File: config.mk
export PLATFORM = ihp-sg13g2
export DESIGN_NAME = fp_align_pipe
export DESIGN_NICKNAME = d
export VERILOG_FILES = /design/src/rtl/fp_align_pipe.sv
export SDC_FILE = /design/constraint.sdc
export NUM_CORES = 1
export LEC_CHECK = 0
export ABC_AREA = 1
export BUFFER_PORTS_ARGS = -buffer_cell sg13g2_buf_2
export CAP_MARGIN = 40
export CORE_UTILIZATION = 29
export CTS_BUF_LIST = sg13g2_buf_8
export DETAILED_ROUTE_END_ITERATION = 10
export GPL_TIMING_DRIVEN = 0
export PLACE_DENSITY = 0.57
export SYNTH_ARGS = -nofsm -noshare
export SYNTH_HDL_FRONTEND = slang
export SYNTH_SLANG_ARGS = --single-unit
File: constraint.sdc
create_clock -name clk -period 1.3 [get_ports clk]
set_clock_uncertainty 0.2 [all_clocks]
set_input_delay 0.065 -clock clk [delete_from_list [all_inputs] [get_ports clk]]
set_output_delay 0.065 -clock clk [all_outputs]
set_load 0.02 [all_outputs]
File: src/rtl/fp_align_pipe.sv
// Two-stage exponent compare / mantissa align for the FP adder: stage 1 orders
// operands by effective exponent, stage 2 right-shifts the small mantissa with G/R/S.
module fp_align_pipe #(
  parameter int EXP_W = 8,
  parameter int MAN_W = 23
) (
  input  logic             clk,
  input  logic             rst_n,
  input  logic             in_valid,
  output logic             in_ready,
  input  logic             in_sign_a,
  input  logic             in_sign_b,
  input  logic [EXP_W-1:0] in_exp_a,
  input  logic [EXP_W-1:0] in_exp_b,
  input  logic [MAN_W-1:0] in_man_a,
  input  logic [MAN_W-1:0] in_man_b,
  output logic             out_valid,
  input  logic             out_ready,
  output logic [EXP_W-1:0] out_exp,
  output logic [MAN_W:0]   out_man_big,
  output logic [MAN_W:0]   out_man_small,
  output logic             out_guard,
  output logic             out_round,
  output logic             out_sticky,
  output logic             out_sign_big,
  output logic             out_sign_small,
  output logic             out_swapped
);
  localparam int W = MAN_W + 3;

  typedef struct packed {
    logic             signBig;
    logic             signSmall;
    logic             swapped;
    logic [EXP_W-1:0] exp;
    logic [EXP_W-1:0] d;
    logic [MAN_W:0]   manBig;
    logic [MAN_W:0]   manSmall;
  } s1_t;

  logic [2:1]       vldPipe;
  s1_t              s1, s1Nxt;
  logic             s2Adv;
  logic [EXP_W-1:0] effA, effB;
  logic [MAN_W:0]   fullA, fullB;
  logic [W-1:0]     ext, shf, stickyMask;

  // Subnormals use hidden bit 0 and effective exponent 1.
  always_comb begin
    effA  = (in_exp_a == '0) ? EXP_W'(1) : in_exp_a;
    effB  = (in_exp_b == '0) ? EXP_W'(1) : in_exp_b;
    fullA = {in_exp_a != '0, in_man_a};
    fullB = {in_exp_b != '0, in_man_b};
    s1Nxt = '0;
    if (effB > effA) begin
      s1Nxt.swapped   = 1'b1;
      s1Nxt.signBig   = in_sign_b;
      s1Nxt.signSmall = in_sign_a;
      s1Nxt.exp       = effB;
      s1Nxt.d         = effB - effA;
      s1Nxt.manBig    = fullB;
      s1Nxt.manSmall  = fullA;
    end else begin
      s1Nxt.swapped   = 1'b0;
      s1Nxt.signBig   = in_sign_a;
      s1Nxt.signSmall = in_sign_b;
      s1Nxt.exp       = effA;
      s1Nxt.d         = effA - effB;
      s1Nxt.manBig    = fullA;
      s1Nxt.manSmall  = fullB;
    end
  end

  // Shifts of W or more clear the shifted vector and open the mask fully,
  // so the far-shift case needs no separate branch.
  always_comb begin
    ext        = {s1.manSmall, 2'b00};
    shf        = ext >> s1.d;
    stickyMask = ~({W{1'b1}} << s1.d);
  end

  assign s2Adv     = !vldPipe[2] || out_ready;
  assign in_ready  = !vldPipe[1] || s2Adv;
  assign out_valid = vldPipe[2];

  always_ff @(posedge clk) begin
    if (!rst_n) begin
      vldPipe        <= '0;
      s1             <= '0;
      out_exp        <= '0;
      out_man_big    <= '0;
      out_man_small  <= '0;
      out_guard      <= 1'b0;
      out_round      <= 1'b0;
      out_sticky     <= 1'b0;
      out_sign_big   <= 1'b0;
      out_sign_small <= 1'b0;
      out_swapped    <= 1'b0;
    end else begin
      if (in_ready) vldPipe[1] <= in_valid;
      if (in_valid && in_ready) s1 <= s1Nxt;
      if (s2Adv) vldPipe[2] <= vldPipe[1];
      if (s2Adv && vldPipe[1]) begin
        out_exp        <= s1.exp;
        out_man_big    <= s1.manBig;
        out_man_small  <= shf[W-1:2];
        out_guard      <= shf[1];
        out_round      <= shf[0];
        out_sticky     <= |(ext & stickyMask);
        out_sign_big   <= s1.signBig;
        out_sign_small <= s1.signSmall;
        out_swapped    <= s1.swapped;
      end
    end
  end
endmodule

## Word level (Yosys, flattened, before mapping)

Cells that the tools add are included.

- Register bits after elaboration: 131
- Latch bits: 0
- RAM bits: 0
- Memory bits (read-only): 0
- Bits of input ports: 68
- Output and inout port bits: 64
- Memories kept: 0

- Add/sub/neg operators: 2
- $mul: 0
- Div/mod/pow operators: 0
- Magnitude comparators: 1
- Eq/ne operators: 0
- Shift operators: 2
- Mux-type cells: 3
- Bitwise operators: 2
- Reductions and logical operators: 11

Operator list:

| operator | number |
|---|---|
| $mux 67 | 1 |
| $and 26x26->26 | 1 |
| $not 26->26 | 1 |
| $reduce_or 26->1 | 1 |
| $shl 26x8->26 const A | 1 |
| $shr 26x8->26 | 1 |
| $logic_not 8->1 | 2 |
| $mux 8 | 2 |
| $reduce_bool 8->1 | 2 |
| $sub 8x8->8 | 2 |
| $gt 8x8->1 | 1 |
| $logic_and 1x1->1 | 2 |
| $logic_not 1->1 | 2 |
| $logic_or 1x1->1 | 2 |

## Longest topological paths before layout

Gate-level depths: netlist of run 1.

- Depth in word-level cells: 4
- Gate-level depth with buffers: 20

## Least setup slack after synthesis of run 1

OpenSTA, ideal clock, no wires.

- Path type: reg2reg
- Start point: register s1[48] in the netlist's numbering
- End point: register out_man_small[2]
- Data arrival time: 1.133 ns
- Required time: 0.977 ns
- Slack: -0.156 ns
- Cell stages (with the launch flop): 12
- Path buffers: 4
- Cell sequence: dfrbpq_1 > buf_2 > buf_2 > buf_4 > buf_2 > o21ai_1 > a21o_1 > o21ai_1 > nand2_1 > o21ai_1 > a221oi_1 > nor2_1

- Cells in the longest elaborated chain, start to end: 1

RTL lines:

| element | line | RTL |
|---|---|---|
| start: declaration | 42 | `s1_t s1, s1Nxt;` |
| start signal: assignment | 101 | `if (in_valid && in_ready) s1 <= s1Nxt;` |
| $shr 26x8->26 | 78 | `shf = ext >> s1.d;` |
| end signal: assignment | 106 | `out_man_small <= shf[W-1:2];` |
| end: declaration | 21 | `output logic [MAN_W:0] out_man_small,` |

No other way between the ends.
A chain may end at the register's enable or synchronous reset.

## Final worst setup path of run 1

- Start point: register s1[48] in the netlist's numbering
- End point: register out_man_small[5]

Same word-level chain as after synthesis.

==> results.md, run 1 <==
- Run status: finished, violations left
- Failing checks: hold timing, fanout limit, setup timing
- Simple-gate share of the synthesized area: 16.8%
- Lkg Pwr: 1760 nW
- Die Wd: 259 um
- Setup ws final: -370 ps
- Vias in the first global route: 9748
- Max clock buf depth: 3
- Commonest cells post-synth: 225 x a21oi_1, 180 x o21ai_1, 139 x nand2_1
- Max cap viols: 0
- Crit path DAT: 1650 ps
- Crit Path Class: reg -> reg
- Routed wire per std cell: 30.5 um
- Final setup fails: 120
- Multi-input gate area: 0.00731 mm2
- Core footprint: 0.0490 mm2
- Slowest stage delay, CP: 220 ps
- TritonCTS clock tree: done
- Overall routing resource usage: 9.55%
- Inserted Diodes: 0
- Max-fanout violation count: 1
- DP HPWL: 35.7 mm
- Die height: 259 um
- Pre-CTS setup slack: -1380 ps
- Fin. Hold Viols: 1
- Yosys cell types: 33
- Worst-Margin Slew: 346 ps
- Min-Delay Path Class: in -> reg
- Seq. cell area: 0.00643 mm2
- Worst setup SP type: flop
- Initial core utilization: 29.7%
- Sum Neg Setup Slack: -22800 ps
- Final Cell Area: 0.0251 mm2
- Top cell type's share of synthesized area: 44.0%
- Port-buffer cells: 130
- Worst path top cell family by delay: compound AO/OA/AOI/OAI gates
- Synth-to-Final Area Change: 72.2%
- Final ANT Viol Nets: 0
- First drt pass iteration count: 5
- Crit-path slowest cell: dfrbpq_2
- XOR/XNOR share of the synthesized area: 0.398%
- Crit share post-route: 128%
- DRC errors left: 0
- Vias: 10200
- DR WL Metal3: 21.1 mm
- H-Tree Level Count: 5
- Hold WS: -2.95 ps
- Sequential element share of the synthesized area: 44.0%
- Root buf cell: buf_8
- Top-count cell post-synth: a21oi_1
- Slew Limit Fails: 0
- Gate count after technology mapping: 1092
- Die footprint: 0.0672 mm2
- Compound-Gate Fraction of Synth Area: 27.6%
- Slew HR: 86.2%
- CTS clk-pin slew, worst paths: 30 ps
- # IOs: 132
- Worst path cell trace: buf_16 -> buf_16 -> buf_1 -> nor2_2 -> a22oi_1 -> o21ai_1 -> o21ai_1 -> nand2_1 -> a22oi_1 -> a21oi_1
- Post-synthesis mux area share: 0.249%
- Clock sink count: 131
- Yosys warns: 1
- Total congestion overflow: 0
- Worst Path Required: 1280 ps
- Routed Metal4 length: 4.57 mm
- FMAX: 599 MHz
- Area contributors post-synth: dfrbpq_1 44%, a21oi_1 14%, o21ai_1 11%, nand2_1 6.9%, inv_1 5.0%
- Total CTS buffers: 49
- RSZ-0062 raised after global routing: yes
- Cell Area, Synth: 0.0146 mm2
- FP Rows: 58
- Initial DRC count: 852
- Crit-path max FO: 6
- Pin count of the biggest net entering global routing: 17
- Routability Congestion: 0.526
- First-pass GRT wire length: 73.3 mm
- Synth Register Bits: 131
- Post-route minimum period: 1670 ps
- Largest family of logic cells by synthesized area: compound AO/OA/AOI/OAI gates
- VDD IR max: 10900 uV
- PwrDens: 547 mW/mm2
- Crit end category: flop
- Top_reg_cell synth: dfrbpq_1
- Largest area contributor in the netlist: dfrbpq_1
- Final #Nets: 1762
- # fillers: 2697
- Initial antenna violation count: 0
- Metal2 wire length: 25.9 mm
- Drt total wl: 51.8 mm
- Placed cell areas: 0.0175 mm2
- Tapcell Cnt: 0
- Vias per std cell: 5.99
- Worst skew pair latency: 310 ps
- Worst Path Buf+Inv: 3
- Avg Synthesized Cell Area: 13.4 um2
- Share of cells above drive strength 1: 32.9%
[per-stage QoR]
| stage | power, mW | util, % | std cells |
|---|---|---|---|
| 6_report | 13.7 | 51.2 | 1695 |
| 5_1_grt | 14.2 | 51.2 | 1695 |
| 4_1_cts | 13.3 | 48.9 | 1675 |
| 3_5_place_dp | 7.97 | 35.8 | 1424 |
| 3_3_place_gp | 7.85 | 34.7 | 1352 |
| 2_1_floorplan | 7.22 | - | 1222 |
[area by class of cell]
cell class	instances	area share, %
clock buffer	49	4.60
timing repair buffer	426	26.9
inverter	149	3.95
sequential	131	25.6
buffer	66	5.95
clock inverter	3	0.0651
tie	131	3.79
multi-input combinational	740	29.1
[routing by layer]
| metal | global-route usage, % | vias to the layer above | share of wire (%) |
|---|---|---|---|
| Metal5 | 0 | - | 0.21 |
| Metal1 | - | 4824 | - |
| Metal3 | 14.4 | 605 | 41 |
| Metal2 | 24.2 | 4723 | 50 |
| Metal4 | 0.752 | 9 | 8.8 |
[tightest hold or removal path, stage by stage]
cell and delay [ps]:
buf_2 50, nand2b_1 70, buf_2 80, nor2_2 40, buf_2 70, inv_2 40
a21oi_1 50
[worst paths after layout]
check               startpoint               end  slack (ps)  depth (start not counted)
setup / recovery        s1[48]  out_man_small[5]        -370                         10
hold / removal       out_ready        vldPipe[1]          -3                          7
setup reg to reg        s1[48]  out_man_small[5]        -370                         10
hold reg to reg   out_sign_big      out_sign_big          90                          2
[placed cells by master (no fill, tap or decap), types with 8 or more instances in the layout]
| cell | instances |
|---|---|
| inv_2 | 18 |
| a21oi_2 | 98 |
| o21ai_1 | 180 |
| nor2_2 | 40 |
| a22oi_1 | 19 |
| inv_1 | 122 |
| a21oi_1 | 128 |
| nand2_2 | 42 |
| buf_8 | 103 |
| inv_8 | 8 |
| buf_4 | 10 |
| nand3_1 | 20 |
| buf_1 | 140 |
| nand2b_1 | 17 |
| nor2_1 | 42 |
| dfrbpq_1 | 126 |
| buf_2 | 143 |
| buf_16 | 74 |
| dlygate4sd3_1 | 71 |
| nand2_1 | 116 |
| tiehi | 131 |
[cell families (layout without fill, tap and decap cells)]
logic type,after synthesis,in the layout
AO/OA/AOI/OAI,434,434
buffers and inverters,220,693
flip-flops,131,131
AND/OR/NAND/NOR,300,300
XOR/XNOR,4,4
other,1,131
multiplexers,2,2
[report_power, final]
part	internal (mW)	switching, mW
Clock	2.76	1.43
Combinational	1.85	1.74
Sequential	5.82	0.132
Total	10.4	3.30
[timing repair]
action                                  CTS  global route
setup buffers                           140            41
gates resized for setup                 384           135
pin swaps                               103           122
endpoints found under the setup margin  129           131
hold buffers                             71             0
endpoints found under the hold margin    66             0
gates cloned                              0             0
[flip-flops by register name (all words and copies together), names as in the netlist, 2 cells and up]
name and flops:
out_exp 8, vldPipe 2, out_man_small 24, out_man_big 24
s1 43, ext 24
(Power assumes the default switching activity.)
==> run 2: changes to the inputs <==
==> config.mk (replaced) <==
export PLATFORM = ihp-sg13g2
export DESIGN_NAME = fp_align_pipe
export DESIGN_NICKNAME = d
export VERILOG_FILES = /design/src/rtl/fp_align_pipe.sv
export SDC_FILE = /design/constraint.sdc
export NUM_CORES = 1
export LEC_CHECK = 0
export BUFFER_PORTS_ARGS = -buffer_cell sg13g2_buf_2
export CAP_MARGIN = 40
export CORE_UTILIZATION = 29
export CTS_BUF_LIST = sg13g2_buf_4 sg13g2_buf_8
export DETAILED_ROUTE_END_ITERATION = 10
export GPL_TIMING_DRIVEN = 0
export PLACE_DENSITY = 0.56
export SYNTH_ARGS = -nofsm -noshare
export SYNTH_HDL_FRONTEND = slang
export SYNTH_SLANG_ARGS = --single-unit
==> constraint.sdc (replaced) <==
create_clock -name clk -period 1.3 [get_ports clk]
set_clock_uncertainty 0.2 [all_clocks]
set_input_delay 0.26 -clock clk [delete_from_list [all_inputs] [get_ports clk]]
set_output_delay 0.26 -clock clk [all_outputs]
set_load 0.02 [all_outputs]
==> run 2 against run 1 <==
  * The flow finishes with violations (fanout limit, setup timing)
  * Flip-flop and latch count did not move
  * Synthesized cell count is 1.0% higher
  * Combinational power down 8.4%
  * Clock-buffer cell count unchanged
  * Total power is 2.3% lower
  * Synthesized area up 11%
  * Critical path depth is 3 higher
  * Largest power group unchanged
  * Utilization fell by 8.3 points
  * Sequential share of layout area grew 1.5 points
  * Fmax is 10% lower
  * Final area is 5.5% lower
  * First-iteration DRC count is 2.6% lower
==> results.md, run 2 <==
- # IOs: 132 (unchanged)
- Fin. Hold Viols: 0 (-1)
- Routability Congestion: 0.550 (+4.5%)
- Slew HR: 87.2% (+1.0 points)
- Max cap viols: 0 (unchanged)
- Vias per std cell: 6.35 (+5.9%)
- Worst path cell trace: buf_16 -> buf_16 -> xnor2_1 -> nand4_1 -> a221oi_1 -> buf_2 -> nor4_2 -> buf_8 -> buf_16 -> buf_1 -> o21ai_1 -> nand3_1 -> and3_1
- DP HPWL: 39.8 mm (+11%)
- R2R Path Start: s1[48]
- Inserted Diodes: 0 (unchanged)
- Reg-to-Reg End: out_man_small[1]
- Placed cell areas: 0.0192 mm2 (+9.7%)
- Clock sink count: 131 (unchanged)
- Synth Register Bits: 131 (unchanged)
- TritonCTS clock tree: done
- Vias in the first global route: 10100 (+3.4%)
- Reg2Reg Setup Slack: -340 ps (+30 ps)
- PwrDens: 566 mW/mm2 (+3.4%)
- Top reg by flops: s1
- Overall routing resource usage: 9.06% (-0.49 points)
- Failing checks: fanout limit, setup timing
- Hold Path End: s1[65]
- Max FFs per register: 43 (unchanged)
- Root buf cell: buf_8
- Crit end category: flop
- Initial DRC count: 830 (-2.6%)
- Crit Path Class: in -> reg
- Top-count cell post-synth: nand3_1
- H-Tree Level Count: 5 (unchanged)
- Sequential element share of the synthesized area: 39.6% (-4.4 points)
- Gate count after technology mapping: 1103 (+1.0%)
- Crit-path max FO: 6 (unchanged)
- Final setup fails: 93 (-23%)
- Port-buffer cells: 119 (-8.5%)
- Initial antenna violation count: 0 (unchanged)
- Hold-critical path depth: 4 (-3)
- Area contributors post-synth: dfrbpq_1 40%, nand3_1 8.3%, nand2_1 5.8%, o21ai_1 5.8%, mux4_1 4.7%
- Yosys warns: 1 (unchanged)
- First drt pass iteration count: 5 (unchanged)
- Crit-path slowest cell: nand4_1
- Commonest non-fill, non-tap cell in the layout: buf_2
- FP Rows: 62 (+6.9%)
- Largest area contributor in the netlist: dfrbpq_1
- Die footprint: 0.0737 mm2 (+9.7%)
- DRC errors left: 0 (unchanged)
- Share of cells above drive strength 1: 26.2% (-6.6 points)
- Worst-case reg-to-reg path depth: 10 (unchanged)
- Drt total wl: 52.6 mm (+1.6%)
- Run status: finished, violations left
- Post-route minimum period: 1860 ps (+187 ps)
- Final Cell Area: 0.0237 mm2 (-5.5%)
- Worst skew pair latency: 310 ps (about the same)
- Tapcell Cnt: 0 (unchanged)
- Final ANT Viol Nets: 0 (unchanged)
- Cell Area, Synth: 0.0162 mm2 (+11%)
- Die Wd: 271 um (+4.7%)
- Worst setup SP type: input port
- Commonest cells post-synth: 148 x nand3_1, 131 x dfrbpq_1, 130 x nand2_1
- Worst-Margin Slew: 320 ps (-25.9 ps)
- Crit path DAT: 1840 ps (+190 ps)
- Min-Delay Path Class: in -> reg
- Total congestion overflow: 0 (unchanged)
- Crit share post-route: 143% (+14 points)
- First-pass GRT wire length: 75.6 mm (+3.2%)
- Initial core utilization: 29.3% (-0.43 points)
- RSZ-0062 raised after global routing: yes
- Power Total: 13.4 mW (-2.3%)
- Most frequent CP cell: buf_16
- Max clock buf depth: 3 (unchanged)
- Max-fanout violation count: 1 (unchanged)
- Die height: 271 um (+4.7%)
- Worst Path Required: 1280 ps (about the same)
- Hold_sp: in_sign_b
- Vias: 10200 (+0.67%)
- Top_reg_cell synth: dfrbpq_1
- Routed wire per std cell: 32.6 um (+6.8%)
- Synth-to-Final Area Change: 46.2%
- CTS clk-pin slew, worst paths: 30 ps (about the same)
- Total CTS buffers: 49 (unchanged)
- Slew Limit Fails: 0 (unchanged)
- Core footprint: 0.0553 mm2 (+13%)
- Yosys cell types: 33 (unchanged)
- Most frequent cells in the layout: 169 x buf_2, 148 x nand3_1, 141 x buf_1, 131 x tiehi, 124 x dfrbpq_1
- Pin count of the biggest net entering global routing: 17 (unchanged)
- FMAX: 539 MHz (-10%)
- Setup ws final: -557 ps (-187 ps)
- Lkg Pwr: 2170 nW (+23%)
- Top cell type's share of synthesized area: 39.6% (-4.4 points)
- Slowest stage delay, CP: 220 ps (about the same)
- VDD IR max: 14300 uV (+31%)
- Avg Synthesized Cell Area: 14.7 um2 (+10%)
- Final #Nets: 1679 (-4.7%)
-- run 2: cell count changes after synthesis, sizes merged, moves of 12 or more --
cell | before | now
inv | 149 | 21
o21ai | 180 | 104
and3 | 0 | 58
nand2b | 18 | 75
and2 | 4 | 25
buf | 71 | 116
nand2 | 158 | 130
a21oi | 226 | 77
nor2 | 82 | 50
nand3 | 20 | 148
nor3 | 6 | 18
mux4 | 0 | 20
mux2 | 2 | 21
-- run 2: stage by stage --
stage,hold slack (ps),utilization (%),std cells,setup TNS [ps],setup WS (ps)
3_3_place_gp,85.8,33.6,1352,-85710,-1020
5_1_grt,23.3,42.9,1612,-40920,-601
2_1_floorplan,71.1,-,1233,-33720,-530
3_5_place_dp,84.2,34.8,1444,-122840,-1540
6_report,52.3,42.9,1612,-36720,-557
4_1_cts,20.5,41.6,1589,-36130,-520
-- run 2: how the worst max path moves through the flow --
stage / from / to / slack, ps / cells past startpoint
2_1_floorplan: in_exp_a[3] / ext[2] / -530 / 11
3_3_place_gp: in_exp_b[7] / ext[13] / -1020 / 10
3_5_place_dp: in_exp_a[3] / s1[51] / -1540 / 13
4_1_cts: in_exp_a[3] / ext[13] / -520 / 15
5_1_grt: in_exp_a[3] / ext[16] / -600 / 13
6_report: in_exp_b[3] / ext[16] / -560 / 13
-- run 2: kinds of logic after synthesis --
group	share of synthesized area (%)
other	0.0448
buffers and inverters	7.46
AOI/OAI and AO/OA	14.1
DFF	39.6
and+or+nand+nor	31.0
muxes	7.05
xor gates and xnor gates	0.716
-- run 2: what timing repair did --
item                                    4_1_cts  5_1_grt
setup buffers                                98       31
hold buffers                                  1        1
pin swaps                                   138       91
endpoints found under the setup margin      130      124
gates resized for setup                     282       92
endpoints found under the hold margin         1        1
-- run 2: routing by layer --
layer	wire length (um)	track usage, %	vias to the layer above
Metal1	-	-	4923
Metal2	25100	21.4	4775
Metal5	86	0	-
Metal4	3670	0.472	9
Metal3	23800	15.0	522
-- run 2: final cells by class --
type	instances	area (um2)
Sequential cell	131	6430
Clock inverter	3	16.3
Inverter	21	142
Fill cell	3365	31600
Tie cell	131	951
Buffer	106	1760
Clock buffer	49	1160
Multi-Input combinational cell	834	8870
Timing Repair Buffer	337	4390
-- run 2: critical path: cells and delay by family --
| family | cells | cell delay [ps] |
|---|---|---|
| and+or+nand+nor | 4 | 540 |
| AOI/OAI and AO/OA | 2 | 350 |
| buffers and inverters | 6 | 560 |
| xor gates and xnor gates | 1 | 100 |
-- run 2: where the power goes --
part	switching [mW]	total, mW	internal (mW)
sequential	0.142	5.92	5.78
combinational	1.58	3.29	1.71
clock	1.45	4.21	2.76
==> run 3: changes to the inputs <==
==> constraint.sdc (replaced) <==
create_clock -name clk -period 1.6 [get_ports clk]
set_clock_uncertainty 0.2 [all_clocks]
set_input_delay 0.32 -clock clk [delete_from_list [all_inputs] [get_ports clk]]
set_output_delay 0.32 -clock clk [all_outputs]
set_load 0.02 [all_outputs]
==> run 3 against run 2 <==
  * Clock-buffer cell count unchanged
  * Total power is 20% lower
  * Sequential share of layout area up 0.50 points
  * The flow still finishes with violations (fanout limit, setup timing)
  * Critical path type unchanged
  * Setup slack improved by 220 ps
  * Final area is 1.9% lower
  * Utilization fell by 0.81 points
  * Largest power group unchanged
  * Cell count grew 0.12%
==> results.md, run 3 (same netlist as run 2, synthesis figures left out) <==
- DRC errors left: 0 (unchanged)
- Root buf cell: buf_8
- FMAX: 515 MHz
- Crit path DAT: 1930 ps (+90 ps)
- Initial antenna violation count: 0 (unchanged)
- Port-buffer cells: 119 (unchanged)
- Max clock buf depth: 3 (unchanged)
- Tapcell Cnt: 0 (unchanged)
- Post-route minimum period: 1940 ps
- Worst Path Buf+Inv: 6 (unchanged)
- DR WL Metal3: 23.6 mm (-0.59%)
- Worst setup SP type: input port
- Final Util: 42.0% (-0.81 points)
- Setup ws final: -341 ps (+215 ps)
- Sum Neg Setup Slack: -15090 ps (+21630 ps)
- Slew Limit Fails: 0 (unchanged)
- Crit share post-route: 121%
- # IOs: 132 (unchanged)
- Placed cell areas: 0.0190 mm2 (-1.2%)
- Total CTS buffers: 49 (unchanged)
- Most frequent cells in the layout: 174 x buf_1, 171 x buf_2, 148 x nand3_1, 131 x tiehi, 127 x dfrbpq_1
- Initial core utilization: 29.3% (unchanged)
- Inserted Diodes: 0 (unchanged)
- Worst-Margin Slew: 337 ps (+17.1 ps)
- Routability Congestion: 0.564 (+2.4%)
- Reg2Reg Setup Slack: -150 ps (+190 ps)
- Die Wd: 271 um (unchanged)
- Die footprint: 0.0737 mm2 (unchanged)
- Drt total wl: 52.2 mm (-0.75%)
- Most frequent CP cell: buf_1
- Crit-path max FO: 8 (+2)
- Top reg by flops: s1
- Routed wire per std cell: 32.3 um (-0.88%)
- Clock sink count: 131 (unchanged)
- First-pass GRT wire length: 74.4 mm (-1.6%)
- Crit-path slowest cell: mux2_1
- Pin count of the biggest net entering global routing: 17 (unchanged)
- Vias in the first global route: 9854 (-2.3%)
- Max cap viols: 0 (unchanged)
- Final ANT Viol Nets: 0 (unchanged)
- FP Rows: 62 (unchanged)
- Vias per std cell: 6.32 (-0.35%)
- Worst skew pair latency: 310 ps (about the same)
- Synth-to-Final Area Change: 43.5%
- Worst Path Required: 1590 ps (+310 ps)
- Vias: 10200 (-0.22%)
- Worst path top cell family by delay: buffers and inverters
- Worst path cell trace: buf_2 -> buf_4 -> nor3_2 -> buf_1 -> buf_1 -> buf_1 -> a21o_2 -> a221oi_1 -> buf_2 -> or4_1 -> a22oi_1 -> mux2_1 -> nand2_2
- Metal2 wire length: 24.2 mm (-3.5%)
- Min-Delay Path Class: in -> reg
- Crit Path Class: in -> reg
- Fin. Hold Viols: 0 (unchanged)
- Share of cells above drive strength 1: 23.2% (-3.1 points)
- Max FFs per register: 43 (unchanged)
- Total congestion overflow: 0 (unchanged)
- Final setup fails: 67 (-28%)
- Run status: finished, violations left
- Commonest non-fill, non-tap cell in the layout: buf_1
- TritonCTS clock tree: done
- PwrDens: 464 mW/mm2 (-18%)
- Routed Metal4 length: 4.30 mm (+17%)
- Crit end category: flop
- Final Cell Area: 0.0233 mm2 (-1.9%)
- Slowest stage delay, CP: 220 ps (about the same)
- H-Tree Level Count: 5 (unchanged)
- Overall routing resource usage: 8.92% (-0.14 points)
- VDD IR max: 18100 uV (+26%)
- Initial DRC count: 742 (-11%)
- Final #Nets: 1681 (+0.12%)
- First drt pass iteration count: 4 (-1)
- DP HPWL: 39.7 mm (-0.29%)
- Failing checks: fanout limit, setup timing
- Die height: 271 um (unchanged)
- Core footprint: 0.0553 mm2 (unchanged)
- Power Total: 10.8 mW (-20%)
- Slew HR: 86.6% (-0.68 points)
- Lkg Pwr: 2180 nW (+0.73%)
- RSZ-0062 raised after global routing: yes
- Max-fanout violation count: 1 (unchanged)
- CTS clk-pin slew, worst paths: 30 ps (about the same)
run 3: changes by cell type in the layout (fill, tap and decap cells not counted), sizes merged:
cell	delta
dlygate4sd3	-1
buf	+3
run 3: worst paths after layout:
| kind | start | end | cells after the start |
|---|---|---|---|
| max | in_exp_b[2] | s1[54] | 13 |
| min | out_ready | vldPipe[2] | 3 |
| max reg2reg | vldPipe[1] | s1[43] | 10 |
| min reg2reg | s1[35] | out_man_big[11] | 2 |
run 3: repair_timing:
item,CTS,global route
resized for setup,178,131
pin swaps,83,136
endpoints found under the hold margin,1,0
setup buffers,72,57
hold buffers,1,0
endpoints found under the setup margin,125,119
run 3: worst register-to-register path, stage by stage, from the launching register on:
cell and delay [ps]:
dfrbpq_1 190, nand3b_1 50, buf_1 120, and2_1 120, buf_1 160, buf_2 150
buf_4 140, buf_1 130, buf_2 160, nand3_1 120, and3_1 110
run 3: layer usage:
metal   global-route usage [%]  share of wire [%]
Metal5                       0               0.15
Metal4                   0.763                8.2
Metal3                    15.0                 45
Metal2                    20.5                 46
run 3: stage by stage:
stage,instances,hold WS [ps],setup WS [ps]
after floorplan,1233,71.1,-290
after global placement,1352,84.3,-683
after detailed placement,1444,83.7,-1320
after CTS,1564,25.5,-336
after global routing,1614,51.4,-400
final,1614,65.6,-341
run 3: area by class of cell:
| type | instances | area, um2 |
|---|---|---|
| fillers | 3373 | 32100 |
| multi-input cells | 834 | 8820 |
| flip-flops and latches | 131 | 6420 |
| repair buffers | 336 | 4050 |
| plain buffers | 109 | 1730 |
| clock buffers | 49 | 1160 |
| tie cells | 131 | 951 |
| inverters | 21 | 123 |
| clock inverters | 3 | 16.3 |
run 3: power by group:
group | total [mW] | switching [mW] | internal [mW]
registers | 4.80 | 0.113 | 4.69
clock network | 3.42 | 1.18 | 2.24
logic | 2.57 | 1.26 | 1.31
